==> config.mk <==
export PLATFORM = asap7
export DESIGN_NAME = mandel_iter_sched
export DESIGN_NICKNAME = d
export VERILOG_FILES = /design/src/rtl/mandel_pkg.sv /design/src/rtl/mandel_iter_sched_mul.sv /design/src/rtl/mandel_iter_sched.sv
export SDC_FILE = /design/constraint.sdc
export NUM_CORES = 1
export LEC_CHECK = 0
export BUFFER_PORTS_ARGS = -buffer_cell BUFx3_ASAP7_75t_R
export CORE_ASPECT_RATIO = 0.6
export CORE_MARGIN = 1
export CORE_UTILIZATION = 50
export CORNER = TC
export DETAILED_ROUTE_END_ITERATION = 10
export GPL_ROUTABILITY_DRIVEN = 0
export MAX_ROUTING_LAYER = M5
export PLACE_DENSITY = 0.68
export SYNTH_ARGS = -nofsm -noshare
export SYNTH_HDL_FRONTEND = slang
export SYNTH_SLANG_ARGS = --single-unit
==> constraint.sdc <==
# times in ps, capacitances in fF
create_clock -name clk -period 1420 [get_ports clk]
set_input_delay 284 -clock clk [delete_from_list [all_inputs] [get_ports clk]]
set_output_delay 284 -clock clk [all_outputs]
set_load 2 [all_outputs]
==> src/rtl/mandel_pkg.sv <==
// Shared types and fixed-point helpers for the Mandelbrot iteration sequencer.
package mandel_pkg;

  localparam int MANDEL_BITS = 16;

  typedef enum logic [2:0] {
    ST_IDLE,
    ST_P_XX,
    ST_P_YY,
    ST_P_XY,
    ST_DONE
  } state_t;

  // Product width: operands are Q3.(b-3), products are kept as Q6.(b-2).
  function automatic int prod_w(input int bits);
    return bits + 4;
  endfunction

  // Width used for sums and z updates so that nothing wraps before clamping.
  function automatic int sum_w(input int bits);
    return bits + 5;
  endfunction

  // 4.0 expressed in the product format.
  function automatic longint esc_thresh(input int bits);
    return longint'(1) << bits;
  endfunction

  // Clamp limits for z in Q3.(b-3): [-4, 4 - lsb].
  function automatic longint clamp_hi(input int bits);
    return (longint'(1) << (bits - 1)) - 1;
  endfunction

  function automatic longint clamp_lo(input int bits);
    return -(longint'(1) << (bits - 1));
  endfunction

  localparam longint ESC_THRESH = esc_thresh(MANDEL_BITS);

endpackage

==> src/rtl/mandel_iter_sched_mul.sv <==
// Combinational signed multiplier; the product is truncated to Q6.(BITS-2).
module approx_mul
  import mandel_pkg::*;
#(
  parameter int BITS = 16
) (
  input  logic signed [BITS-1:0] a,
  input  logic signed [BITS-1:0] b,
  output logic signed [BITS+3:0] p
);

  localparam int PW = prod_w(BITS);

  logic signed [2*BITS-1:0] full;

  assign full = a * b;
  // Drop BITS-4 fractional bits by arithmetic shift (floor truncation).
  assign p = PW'(full >>> (BITS - 4));

endmodule

==> src/rtl/mandel_iter_sched.sv <==
// Evaluates one Mandelbrot point, sharing a single multiplier across
// x*x, y*y and x*y, with escape detection and z saturation.
//
//  state   | meaning
//  --------+-----------------------------------------------
//  IDLE    | waiting for a c-value; in_ready high
//  P_XX    | x*x registered into xx
//  P_YY    | y*y registered into yy
//  P_XY    | x*y formed, escape check, z update or finish
//  DONE    | result held until out_ready
module mandel_iter_sched
  import mandel_pkg::*;
#(
  parameter int BITS      = 16,
  parameter int ITER_BITS = 8
) (
  input  logic                 clk,
  input  logic                 rst_n,
  input  logic                 in_valid,
  output logic                 in_ready,
  input  logic [BITS-1:0]      cr,
  input  logic [BITS-1:0]      ci,
  input  logic [ITER_BITS-1:0] max_iter,
  output logic                 out_valid,
  input  logic                 out_ready,
  output logic [ITER_BITS-1:0] out_iter,
  output logic                 out_escaped
);

  localparam int PW = prod_w(BITS);
  localparam int SW = sum_w(BITS);
  localparam logic signed [SW-1:0] THRESH = SW'(esc_thresh(BITS));
  localparam logic signed [SW-1:0] CL_HI  = SW'(clamp_hi(BITS));
  localparam logic signed [SW-1:0] CL_LO  = SW'(clamp_lo(BITS));
  localparam logic signed [BITS-1:0] Q_HI = BITS'(clamp_hi(BITS));
  localparam logic signed [BITS-1:0] Q_LO = BITS'(clamp_lo(BITS));

  state_t state, state_nxt;

  logic signed [BITS-1:0] x, y, cr_q, ci_q;
  logic signed [BITS-1:0] mul_a, mul_b, x_nxt, y_nxt;
  logic signed [PW-1:0]   xx, yy, prod;
  logic signed [SW-1:0]   xx_e, yy_e, prod_e, cr_e, ci_e;
  logic signed [SW-1:0]   mag, diff, x_raw, y_raw;
  logic [ITER_BITS-1:0]   iter, lim_q, lim_in;
  logic [ITER_BITS:0]     iter_inc;
  logic                   escape, at_limit;

  approx_mul #(.BITS(BITS)) u_mul (
    .a (mul_a),
    .b (mul_b),
    .p (prod)
  );

  // State register.
  always_ff @(posedge clk or negedge rst_n) begin
    if (!rst_n) state <= ST_IDLE;
    else        state <= state_nxt;
  end

  // Next-state logic.
  always_comb begin
    state_nxt = state;
    case (state)
      ST_IDLE: if (in_valid) state_nxt = ST_P_XX;
      ST_P_XX: state_nxt = ST_P_YY;
      ST_P_YY: state_nxt = ST_P_XY;
      ST_P_XY: state_nxt = (escape || at_limit) ? ST_DONE : ST_P_XX;
      ST_DONE: if (out_ready) state_nxt = ST_IDLE;
      default: state_nxt = ST_IDLE;
    endcase
  end

  // Handshake outputs and multiplier operand selection.
  always_comb begin
    in_ready  = 1'b0;
    out_valid = 1'b0;
    mul_a     = x;
    mul_b     = y;
    case (state)
      ST_IDLE: in_ready = 1'b1;
      ST_P_XX: mul_b = x;
      ST_P_YY: mul_a = y;
      ST_DONE: out_valid = 1'b1;
      default: ;
    endcase
  end

  // Escape test and z update, all in SW bits so nothing wraps before the clamp.
  always_comb begin
    xx_e   = {{(SW-PW){xx[PW-1]}}, xx};
    yy_e   = {{(SW-PW){yy[PW-1]}}, yy};
    prod_e = {{(SW-PW){prod[PW-1]}}, prod};
    cr_e   = {{(SW-BITS){cr_q[BITS-1]}}, cr_q};
    ci_e   = {{(SW-BITS){ci_q[BITS-1]}}, ci_q};
    mag    = xx_e + yy_e;
    escape = mag > THRESH;
    diff   = xx_e - yy_e;
    // Shifting by one moves from BITS-2 to BITS-3 fractional bits.
    x_raw  = (diff >>> 1) + cr_e;
    // xy raw read with one less fractional bit is exactly 2xy.
    y_raw  = prod_e + ci_e;
    if (x_raw > CL_HI)      x_nxt = Q_HI;
    else if (x_raw < CL_LO) x_nxt = Q_LO;
    else                    x_nxt = x_raw[BITS-1:0];
    if (y_raw > CL_HI)      y_nxt = Q_HI;
    else if (y_raw < CL_LO) y_nxt = Q_LO;
    else                    y_nxt = y_raw[BITS-1:0];
    iter_inc = {1'b0, iter} + 1'b1;
    at_limit = iter_inc == {1'b0, lim_q};
    lim_in   = (max_iter == '0) ? ITER_BITS'(1) : max_iter;
  end

  // Job capture, product registers, z state and result registers.
  always_ff @(posedge clk or negedge rst_n) begin
    if (!rst_n) begin
      cr_q        <= '0;
      ci_q        <= '0;
      lim_q       <= '0;
      x           <= '0;
      y           <= '0;
      xx          <= '0;
      yy          <= '0;
      iter        <= '0;
      out_iter    <= '0;
      out_escaped <= 1'b0;
    end else begin
      case (state)
        ST_IDLE: if (in_valid) begin
          cr_q  <= cr;
          ci_q  <= ci;
          lim_q <= lim_in;
          x     <= '0;
          y     <= '0;
          iter  <= '0;
        end
        ST_P_XX: xx <= prod;
        ST_P_YY: yy <= prod;
        ST_P_XY: begin
          if (escape) begin
            out_iter    <= iter;
            out_escaped <= 1'b1;
          end else begin
            x    <= x_nxt;
            y    <= y_nxt;
            iter <= iter_inc[ITER_BITS-1:0];
            if (at_limit) begin
              out_iter    <= lim_q;
              out_escaped <= 1'b0;
            end
          end
        end
        default: ;
      endcase
    end
  end

endmodule
Word-level counts from Yosys, hierarchy flattened --
Index checks and enable logic that the tools add are counted.
Operators by class: multiplexer cells 25, eq/ne operators 8, $add $sub $neg 5, $lt $le $gt $ge 5, reduce and logical (&&, ||, !) cells 9, $mul 1
Operator list (count):
- $mux W16 | 9
- $pmux W16 S2 | 2
- $add A20 B16 Y21 | 2
- $gt A21 B16 Y1 const B | 2
- $lt A21 B16 Y1 const B | 2
- $mux W8 | 5
- $mul A16 B16 Y32 | 1
- $add A20 B20 Y21 | 1
- $gt A21 B18 Y1 const B | 1
- $sub A20 B20 Y21 | 1
- $pmux W8 S2 | 1
- $pmux W3 S5 | 1
- $add A8 B1 Y9 const B | 1
- $eq A9 B8 Y1 | 1
- $mux W3 | 3
- $logic_not A8 Y1 | 1
- $eq A3 B2 Y1 const B | 2
- $ne A2 B2 Y1 const B | 3
- $reduce_and A2 Y1 | 3
- $mux W1 | 4
- $reduce_bool A2 Y1 | 2
- $eq A3 B1 Y1 const B | 1
- $eq A3 B3 Y1 const B | 1
- $logic_not A3 Y1 | 1
- other kinds (2) | 2
Word-level totals: output and inout bits 11, word-level logic and storage cells 64, input bits 44, register bits after elaboration 132

Depth between registers and ports, before layout --
Gate-level depths: netlist of the first run.
depth after elaboration 9, mapped depth 42, gate-level depth less buffers 37

Modules after synthesis --
From an unflattened synthesis of the first run, not the netlist that was laid out.
Unflattened totals: cells, all modules 2606, area total of the unflattened synthesis 306.647 µm²
Modules (own cells, without submodules):
- mandel_iter_sched | cells each 1285, area an instance 166.562 µm², seq. area each 50.039 µm², instances 1
- approx_mul | cells each 1321, area an instance 140.085 µm², seq. area each 0.000 µm², instances 1

Least setup slack after synthesis of the first run --
No wires, ideal clock.
path type reg2reg, from register state[0], to register y[10], required time 1398.7 ps, slack 75.8 ps, period minus slack after synthesis 1344.2 ps, library setup time 21.3 ps, buffers on the path 7, arrival time 1322.9 ps, stages on the path, launching flop included 42, cell sequence DFFASRHQNx1 -> INVx2 -> AND3x1 -> BUFx2 -> BUFx2 -> OA21x2 -> BUFx2 -> BUFx2 -> AND2x2 -> FAx1 -> INVx1 -> FAx1 -> BUFx2 -> INVx1 -> AND3x1 -> BUFx2 -> FAx1 -> NOR2x1 -> [6 not listed] -> AO21x1 -> AO21x1 -> AND2x2 -> INVx1 -> FAx1 -> OA211x2 -> AO21x1 -> OR4x1 -> AO21x1 -> AO221x1 -> NAND2x1 -> AO21x2 -> AO22x2 -> OR4x1 -> AND4x1 -> AO21x1 -> BUFx3 -> AO221x1
Between the ends: cells in the longest elaborated chain, start to end 9, elaborated cells between the ends (all ways) 18, classes of those cells 1 x add/sub; 1 x mul; 2 x order compare; 5 x eq/ne; 6 x mux; 3 x reduce/logical
Ends and longest elaborated chain:
- start, declared | RTL line mandel_iter_sched.sv:38 | state_t state, state_nxt;
- start signal, assigned | RTL line mandel_iter_sched.sv:58 | else state <= state_nxt;
- $eq A3 B2 Y1 / $eq A3 B1 Y1 (equally long branches) | RTL line mandel_iter_sched.sv:80 | case (state)
- $mux W16 | RTL line mandel_iter_sched.sv:80
- $mul A16 B16 Y32 | RTL line mandel_iter_sched_mul.sv:16 | assign full = a * b;
- $add A20 B16 Y21 | RTL line mandel_iter_sched.sv:102 | y_raw = prod_e + ci_e;
- $lt A21 B16 Y1 | RTL line mandel_iter_sched.sv:107 | else if (y_raw < CL_LO) y_nxt = Q_LO;
- $mux W16 | RTL line mandel_iter_sched.sv:107
- $mux W16 | RTL line mandel_iter_sched.sv:106 | if (y_raw > CL_HI) y_nxt = Q_HI;
- $mux W16 | RTL line mandel_iter_sched.sv:140 | if (escape) begin
- $pmux W16 S2 | RTL line mandel_iter_sched.sv:128 | case (state)
- end signal, assigned | RTL line mandel_iter_sched.sv:145 | y <= y_nxt;
- end, declared | RTL line mandel_iter_sched.sv:40 | logic signed [BITS-1:0] x, y, cr_q, ci_q;
Parallel ways exist; a longest one is shown, timed or not. The select of a mux whose other input is x is not followed. A chain may end at the register's enable or synchronous reset.

Final worst setup path of the first run --
from register state[1], to register y[13]
Between the ends: cells in the longest elaborated chain, start to end 9, elaborated cells between the ends (all ways) 18, classes of those cells 1 x add/sub; 1 x mul; 2 x order compare; 5 x eq/ne; 6 x mux; 3 x reduce/logical
Ends and longest elaborated chain:
- $eq A3 B2 Y1 / $eq A3 B1 Y1 (equally long branches) | RTL line mandel_iter_sched.sv:80
- $mux W16 | RTL line mandel_iter_sched.sv:80
- $mul A16 B16 Y32 * | RTL line mandel_iter_sched_mul.sv:16
- via prod[1] | RTL line mandel_iter_sched.sv:42 | logic signed [PW-1:0] xx, yy, prod;
- $add A20 B16 Y21 * | RTL line mandel_iter_sched.sv:102
- $lt A21 B16 Y1 | RTL line mandel_iter_sched.sv:107
- $mux W16 | RTL line mandel_iter_sched.sv:107
- $mux W16 * | RTL line mandel_iter_sched.sv:106
- $mux W16 * | RTL line mandel_iter_sched.sv:140
- $pmux W16 S2 * | RTL line mandel_iter_sched.sv:128
Mark *: on every way through the listed nets, which the timed path passes. The rest lies on a longest branch. The select of a mux whose other input is x is not followed.

==> flow_summary.ini, run 1 <==
[logic_synthesis]
synth_most_common_cell = INVx1
synth_top_cell_by_area = FAx1
ys_top_cells_by_count = INVx1 (491), AND2x2 (250), FAx1 (249)
synth_area_per_cell_um2 = 0.1197
synth.yosys.warnings = 1
async_flop_share = 1.000
ys_ff_latch = 132
yosysSeqAreaShare = 0.1633
netlist_instances = 2560
synthTopCellsByArea = FAx1 (17%), DFFASRHQNx1 (16%), XNOR2x2 (8.4%), AND2x2 (7.1%), INVx1 (7.0%)
synth.distinct_cells = 48
synth_area_um2 = 306.5
synthFlopType = DFFASRHQNx1
synth_top_area_share = 0.1658

[floorplan]
start_util = 0.5081
die_area_um2 = 719.2
core_um2 = 603.2
die_y_um = 21.18
fp-row-count = 70
die_x_um = 33.96
pin_count = 55

[route]
vias = 22070
ant_nets = 0
drt_first_pass_iters = 4
wl_m3_um = 3062
drt-m2-wl_um = 2770
wirelength_um = 6938
wire_per_inst_um = 2.402
route.m4.wl_um = 1037
vias_per_cell = 7.642
drc = 0
drt-initial-drc-count = 613

[sta]
slew_headroom = 0.1855
fmax_mhz = 723.5
slew_violations = 0
finalHoldViolCount = 0
setup_viol = 0
fin_skew_ps = 7.608
period_minus_slack_ps = 1382
fin_crit_sh = 0.9734
worst_slew_pin_slew_ps = 260.6
whs_ps = 58.98

[placement]
io_buffers = 54
dpl_cell_area_um2 = 315.4
dp_hpwl_um = 5671

[worst_setup_path]
cp-start-kind = flop
r2r_start = state[1]$_DFFE_PN0P_
arrival_ps = 1445
required_ps = 1483
slowest_delay_ps = 105
ff2ff_path_depth = 34
crit_top_cell = FAx1
reg2reg_setup_slack_ps = 38
cp_slowest_cell = FAx1
cp-end-kind = flop
worst-setup-path-type = flop to flop
path_max_fanout = 20
r2r-end = y[13]$_DFFE_PN0P_

[grt]
grt_pass1_wl_um = 10850
grt-ovfl-total = 0
grt_usage = 0.1518
grt_pass1_vias = 20120
grt_max_degree = 82

[clock_tree]
cts_sinks = 132
worstSkewPairLatency_ps = 87
clk_pin_slew_ps = 19
numCtsBuffers = 25
htree_levels = 4
cts_tree = built
cts-root-buf = BUFx8
clock_path_buffers = 3

[final_layout]
fin_area_um2 = 324.0
antenna-diode-count = 0
post-route-util = 0.5371
nNetsFinal = 3000
areaGrowthSynthToFinish_pct = 5.709
drive_above_1_share = 0.3496

[hold_path]
min_path_cells = 1
hold_start = out_escaped$_DFFE_PN0P_
min_path_type = flop to flop
hold_end = out_escaped$_DFFE_PN0P_

[run]
maxCapViolations = 0

[outcome]
status = finished, final reports clean
==> timing repair <==
action | CTS | global route
endpoints found under the setup margin | 15 | 15
resized for setup | 1 | 1
setup buffers | 4 | 19
pin swaps | 4 | 13
hold buffers | 0 | 0
==> per-stage QoR <==
step	TNS (ps)	setup slack, ps	instances
floorplan	0	75.76	2691
global placement	-361.1	-24.75	2833
detailed placement	-851.6	-58.72	2833
CTS	0	20.79	2869
global route	-3.120	-1.507	2888
finish	0	37.76	2888
==> registers in the layout, summed over array words and instances, names as in the netlist <==
register     flops
ci_q            16
cr_q            16
iter             8
lim_q            8
out_escaped      1
out_iter         8
state            3
x               16
xx              20
y               16
yy              20
==> how the worst max path moves through the flow <==
| stage | startpoint | end | slack [ps] | cells past startpoint |
|---|---|---|---|---|
| 2_1_floorplan | state[0]$_DFFE_PN0P_ | y[10]$_DFFE_PN0P_ | 76 | 41 |
| 3_3_place_gp | state[1]$_DFFE_PN0P_ | y[0]$_DFFE_PN0P_ | -25 | 33 |
| 3_5_place_dp | state[1]$_DFFE_PN0P_ | y[7]$_DFFE_PN0P_ | -59 | 33 |
| 4_1_cts | state[1]$_DFFE_PN0P_ | y[13]$_DFFE_PN0P_ | 21 | 37 |
| 5_1_grt | state[1]$_DFFE_PN0P_ | y[14]$_DFFE_PN0P_ | -2 | 34 |
| 6_report | state[1]$_DFFE_PN0P_ | y[13]$_DFFE_PN0P_ | 38 | 34 |
==> cell families after synthesis <==
kind of cell / share of synthesized area
xor+xnor: 0.1273
simple gates: 0.2310
compound gates: 0.1677
fa+ha+maj: 0.2091
flops: 0.1633
buf+inv: 0.1015
other cells: 0.0001427
==> worst max-delay path: cells and delay by family (launching register included) <==
family	cells	cell delay [ps]
AND/OR/NAND/NOR	7	220
flip-flops	1	81
AO/OA/AOI/OAI	13	412
XOR/XNOR	2	95
buffers and inverters	6	166
adder cells (fa/ha/maj)	6	364
==> cell usage in the layout (no fill, tap or decap), types with 15 or more instances in the layout <==
cell type,count
OR2x2,47
AND2x2,250
OR4x1,25
BUFx3,105
DFFASRHQNx1,132
OA211x2,26
BUFx8,18
OR3x1,44
MAJx2,101
INVx1,491
XOR2x2,80
TIEHIx1,132
AND3x1,92
OA31x2,15
AND4x1,30
XNOR2x2,160
AO221x1,26
AOI21x1,36
OAI21x1,30
NOR2x1,109
NAND2x1,165
AO21x1,145
FAx1,249
OA21x2,91
==> per-layer routing <==
layer	part of all wire	up-vias	GRT usage
M1	-	7728	-
M2	0.40	12650	0.3221
M3	0.44	1604	0.2074
M4	0.15	91	0.03478
M5	0.0095	0	0.009971
M6	0	0	-
M7	0	-	-
==> area by class of cell <==
| type | instances | area [um2] |
|---|---|---|
| Clock inverter | 1 | 0.08748 |
| Timing Repair Buffer | 108 | 9.550 |
| Inverter | 494 | 21.74 |
| Tap cell | 176 | 5.132 |
| Multi-Input combinational cell | 1814 | 225.3 |
| Tie cell | 132 | 5.774 |
| Fill cell | 3115 | 279.2 |
| Sequential cell | 132 | 50.04 |
| Clock buffer | 31 | 6.342 |
Power of run 1 is not shown: default switching activity piles up to over one toggle a cycle in this logic, so the estimate is an artifact.
==> inputs of run 2 (changes only) <==
--- a/config.mk
+++ b/config.mk
@@ -6,7 +6,7 @@
 export NUM_CORES = 1
 export LEC_CHECK = 0
 export BUFFER_PORTS_ARGS = -buffer_cell BUFx3_ASAP7_75t_R
-export CORE_ASPECT_RATIO = 0.6
+export CORE_ASPECT_RATIO = 0.8
 export CORE_MARGIN = 1
 export CORE_UTILIZATION = 50
 export CORNER = TC
==> constraint.sdc (replaced) <==
# times in ps, capacitances in fF
create_clock -name clk -period 1420 [get_ports clk]
set_input_delay 284 -clock clk [delete_from_list [all_inputs] [get_ports clk]]
set_output_delay 284 -clock clk [all_outputs]
set_load 5 [all_outputs]
==> run 2 against run 1 <==
Effect of this change:
- count of clock-buffer cells in the layout decreased by 10
- critical path depth increased by 3
- flip-flop and latch count unchanged
- critical path type unchanged
- largest cell class unchanged
- highest routed layer unchanged
==> flow_summary.ini, run 2 (synthesis gave the netlist of run 1 again) <==
[clock_tree]
clk_pin_slew_ps = 13
cts_sinks = 132
worstSkewPairLatency_ps = 82
ctsHoldBuffers = 0
numCtsBuffers = 17
cts_tree = built
cts-root-buf = BUFx8
clock_path_buffers = 2
htree_levels = 4

[floorplan]
core_um2 = 604.7
die_area_um2 = 716.5
fp-row-count = 81
pin_count = 55
die_y_um = 24.14
die_x_um = 29.68
start_util = 0.5068

[final_layout]
areaGrowthSynthToFinish_pct = 5.980
layout_common_cells = INVx1 (491), AND2x2 (250), FAx1 (249)
drive_above_1_share = 0.3492
layout_commonest_cell = INVx1
antenna-diode-count = 0
nNetsFinal = 2984
top_regs = xx: 20 flops, yy: 20 flops
fillCellCount = 3168
multi_input_area_um2 = 225.7
regArea_um2 = 50.04

[worst_setup_path]
crit_top_cell = FAx1
ff2ff_path_depth = 37
crit_path_start = state[0]$_DFFE_PN0P_
worst-setup-path-type = flop to flop
cp-start-kind = flop
arrival_ps = 1423
path_max_fanout = 15
cp_slowest_cell = FAx1
cp.depth = 37
crit_family = compound AO/OA/AOI/OAI gates
worst-path-buf-inv = 6
cp-end-kind = flop
endpoint = y[14]$_DFFE_PN0P_
r2r_start = state[0]$_DFFE_PN0P_
required_ps = 1475
reg2reg_setup_slack_ps = 52
slowest_delay_ps = 76
r2r-end = y[14]$_DFFE_PN0P_

[sta]
period_minus_slack_ps = 1368
whs_ps = 57.80
rsz0062_at_grt = false
fmax_mhz = 731.1
fin_skew_ps = 10.51
slew_headroom = 0.01228
slew_violations = 0
worst_slew_pin_slew_ps = 316.1
fin_crit_sh = 0.9633
timing.setup.tns_ps = 0
setup_viol = 0
finalHoldViolCount = 0

[grt]
grt_max_degree = 79
grt_pass1_vias = 20180
grt_usage = 0.1466
grt_pass1_wl_um = 10540
grt-ovfl-total = 0

[route]
drc = 0
drt_first_pass_iters = 4
drt-m2-wl_um = 2489
route.m4.wl_um = 779
wl_m3_um = 3298
drt-initial-drc-count = 596
wire_per_inst_um = 2.288
wirelength_um = 6648
vias_per_cell = 7.475
vias = 21720
ant_nets = 0

[placement]
dp_hpwl_um = 5391
io_buffers = 54

[run]
maxCapViolations = 0

[outcome]
status = finished, final reports clean

[hold_path]
min_path_type = flop to flop
==> run 2: changes by cell type in the layout (fill, tap and decap cells not counted), sizes merged <==
cell	before	now
INV	495	504
BUF	139	120
OA21	91	92
==> run 2: worst min path at each step <==
stage | from | endpoint | slack (ps) | cells past startpoint
6_report | out_escaped$_DFFE_PN0P_ | out_escaped$_DFFE_PN0P_ | 58 | 1
4_1_cts | out_escaped$_DFFE_PN0P_ | out_escaped$_DFFE_PN0P_ | 58 | 1
2_1_floorplan | out_escaped$_DFFE_PN0P_ | out_escaped$_DFFE_PN0P_ | 56 | 1
5_1_grt | out_escaped$_DFFE_PN0P_ | out_escaped$_DFFE_PN0P_ | 60 | 1
3_5_place_dp | out_escaped$_DFFE_PN0P_ | out_escaped$_DFFE_PN0P_ | 58 | 1
3_3_place_gp | out_escaped$_DFFE_PN0P_ | out_escaped$_DFFE_PN0P_ | 58 | 1
==> run 2: per-stage QoR <==
stage / setup slack (ps) / cells / util / cell area, um2
2_1_floorplan: 75.76 / 2691 / - / 312.2
3_3_place_gp: 14.21 / 2857 / 0.5226 / 316.0
3_5_place_dp: -11.99 / 2857 / 0.5226 / 316.0
4_1_cts: 0.7924 / 2890 / 0.5342 / 323.0
5_1_grt: 1.550 / 2906 / 0.5372 / 324.8
6_report: 52.17 / 2906 / 0.5372 / 324.8
==> run 2: per-layer routing <==
layer / vias to the layer above / share of wire / track usage
M4: 107 / 0.12 / 0.02051
M1: 7704 / - / -
M7: - / 0 / -
M6: 0 / 0 / -
M3: 1322 / 0.50 / 0.2293
M2: 12590 / 0.37 / 0.2853
M5: 0 / 0.012 / 0.01196
==> run 2: area by class of cell <==
type                    instances  area share
multi-input cells            1815      0.6948
flip-flops and latches        132      0.1541
inverters                     494     0.06697
repair buffers                 99     0.02716
clock buffers                  21     0.01827
well taps                     203     0.01823
tie cells                     132     0.01778
clock inverters                10    0.002783
==> run 2: timing repair <==
action	4_1_cts	5_1_grt
pin swaps	1	11
gates cloned	0	1
gates resized for setup	0	8
setup buffers	2	15
setup endpoints to repair	15	15
Power of run 2 is left out for the same reason.
==> inputs of run 3 (changes only) <==
--- a/config.mk
+++ b/config.mk
@@ -8,12 +8,11 @@
 export BUFFER_PORTS_ARGS = -buffer_cell BUFx3_ASAP7_75t_R
 export CORE_ASPECT_RATIO = 0.8
 export CORE_MARGIN = 1
-export CORE_UTILIZATION = 50
+export CORE_UTILIZATION = 28
 export CORNER = TC
 export DETAILED_ROUTE_END_ITERATION = 10
 export GPL_ROUTABILITY_DRIVEN = 0
 export MAX_ROUTING_LAYER = M5
-export PLACE_DENSITY = 0.68
 export SYNTH_ARGS = -nofsm -noshare
 export SYNTH_HDL_FRONTEND = slang
 export SYNTH_SLANG_ARGS = --single-unit
==> run 3 against run 2 <==
Effect of this change:
- count of clock-buffer cells in the layout unchanged
- maximum frequency fell by 1.0%
- non-clock buffer count up 7
- critical path depth stayed put
- critical path type unchanged
- critical endpoint is now y[1]$_DFFE_PN0P_
- largest cell class unchanged
==> flow_summary.ini, run 3 (synthesis gave the netlist of run 1 again) <==
[outcome]
status = finished, final reports clean

[worst_setup_path]
arrival_ps = 1450
crit_top_cell = FAx1
cp_slowest_cell = DFFASRHQNx1
cp-start-kind = flop
slowest_delay_ps = 79
required_ps = 1488
cp-end-kind = flop
worst-setup-path-type = flop to flop
path_max_fanout = 21

[final_layout]
layout_commonest_cell = INVx1
areaGrowthSynthToFinish_pct = 6.960
top_regs = xx: 20 flops, yy: 20 flops
drive_above_1_share = 0.3494
layout_common_cells = INVx1 (491), AND2x2 (250), FAx1 (249)
fillCellCount = 5028
antenna-diode-count = 0
nNetsFinal = 2991

[floorplan]
die_x_um = 38.99
die_area_um2 = 1232
core_um2 = 1087
start_util = 0.2819
die_y_um = 31.59
fp-row-count = 109
pin_count = 55

[sta]
slew_headroom = 0.2522
slew_violations = 0
setup_viol = 0
fmax_mhz = 723.7
fin_skew_ps = 10.25
fin_crit_sh = 0.9731
setup_ws_ps = 38.14
worst_slew_pin_slew_ps = 239.3
finalHoldViolCount = 0
period_minus_slack_ps = 1382

[grt]
grt_pass1_wl_um = 10730
grt_pass1_vias = 19320
grt_use_m3 = 0.1287
grt-ovfl-total = 0
busiest_layer = M2
grtUsagem4 = 0.01295
grt_usage = 0.08777
globalRoutem2Util = 0.1808
grt_max_degree = 83

[route]
ant_nets = 0
drc = 0
drt-initial-drc-count = 586
vias = 21720
wire_per_inst_um = 2.332
drt_first_pass_iters = 4
vias_per_cell = 7.281
wirelength_um = 6955

[placement]
io_buffers = 54
pre_cts_ws_ps = -18.83
dp_hpwl_um = 5628

[run]
maxCapViolations = 0

[clock_tree]
clk_pin_slew_ps = 13
cts_sinks = 132
cts_tree = built
clock_path_buffers = 2
worstSkewPairLatency_ps = 82
htree_levels = 4
ctsHoldBuffers = 0
cts-root-buf = BUFx8
numCtsBuffers = 17

[hold_path]
min_path_type = flop to flop
run 3: cell types whose count changed in the layout (fill, tap and decap cells not counted), sizes merged:
cell / change
CKINVDC: +2
INV: -2
BUF: +7
run 3: path summary, 6_finish.rpt:
check / start / to / slack (ps) / cells after the start
max: state[1]$_DFFE_PN0P_ / y[1]$_DFFE_PN0P_ / 38 / 37
min reg2reg: out_escaped$_DFFE_PN0P_ / out_escaped$_DFFE_PN0P_ / 59 / 1
min: out_escaped$_DFFE_PN0P_ / out_escaped$_DFFE_PN0P_ / 59 / 1
max reg2reg: state[1]$_DFFE_PN0P_ / y[1]$_DFFE_PN0P_ / 38 / 37
min in group asynchronous: rst_n / out_iter[5]$_DFFE_PN0P_ / 239 / 1
max in group asynchronous: rst_n / yy[4]$_DFFE_PN0P_ / 981 / 2
run 3: timing repair:
item	CTS	global route
setup buffers	3	17
pin swaps	3	10
gates resized for setup	1	2
cloned	0	1
setup endpoints to repair	15	15
run 3: final cells by class:
cell class              instances  area, um2  area share
multi-input cells            1815      225.4      0.6877
flip-flops and latches        132      50.04      0.1526
inverters                     494      21.74     0.06632
repair buffers                106      9.317     0.02842
well taps                     273      7.961     0.02429
clock buffers                  21      6.094     0.01859
tie cells                     132      5.774     0.01761
clock inverters                10      1.458    0.004448
run 3: metal layers:
metal  up-vias  wire length [um]
M1        7717                 -
M2       12740              2967
M3        1177              3248
M4          89               681
M5           0                57
M6           0                 0
M7           -                 0
run 3: through the flow:
| step | utilization | cells | area (um2) | hold slack [ps] | setup TNS, ps |
|---|---|---|---|---|---|
| finish | 0.3016 | 2983 | 327.8 | 58.84 | 0 |
| floorplan | - | 2691 | 312.2 | 55.77 | 0 |
| global route | 0.3016 | 2983 | 327.8 | 61.75 | -42.20 |
| global placement | 0.2929 | 2931 | 318.3 | 58.69 | -247.7 |
| CTS | 0.3001 | 2965 | 326.2 | 59.49 | 0 |
| detailed placement | 0.2929 | 2931 | 318.3 | 59.64 | -237.9 |
run 3: worst max-delay path: cells and delay by family (launching register included):
family / cells / cell delay (ps)
adders and majority gates: 7 / 397
AOI/OAI and AO/OA: 10 / 316
and+or+nand+nor: 10 / 298
buffers and inverters: 9 / 215
DFF: 1 / 79
xor gates and xnor gates: 1 / 44
Power of run 3 is left out for the same reason.
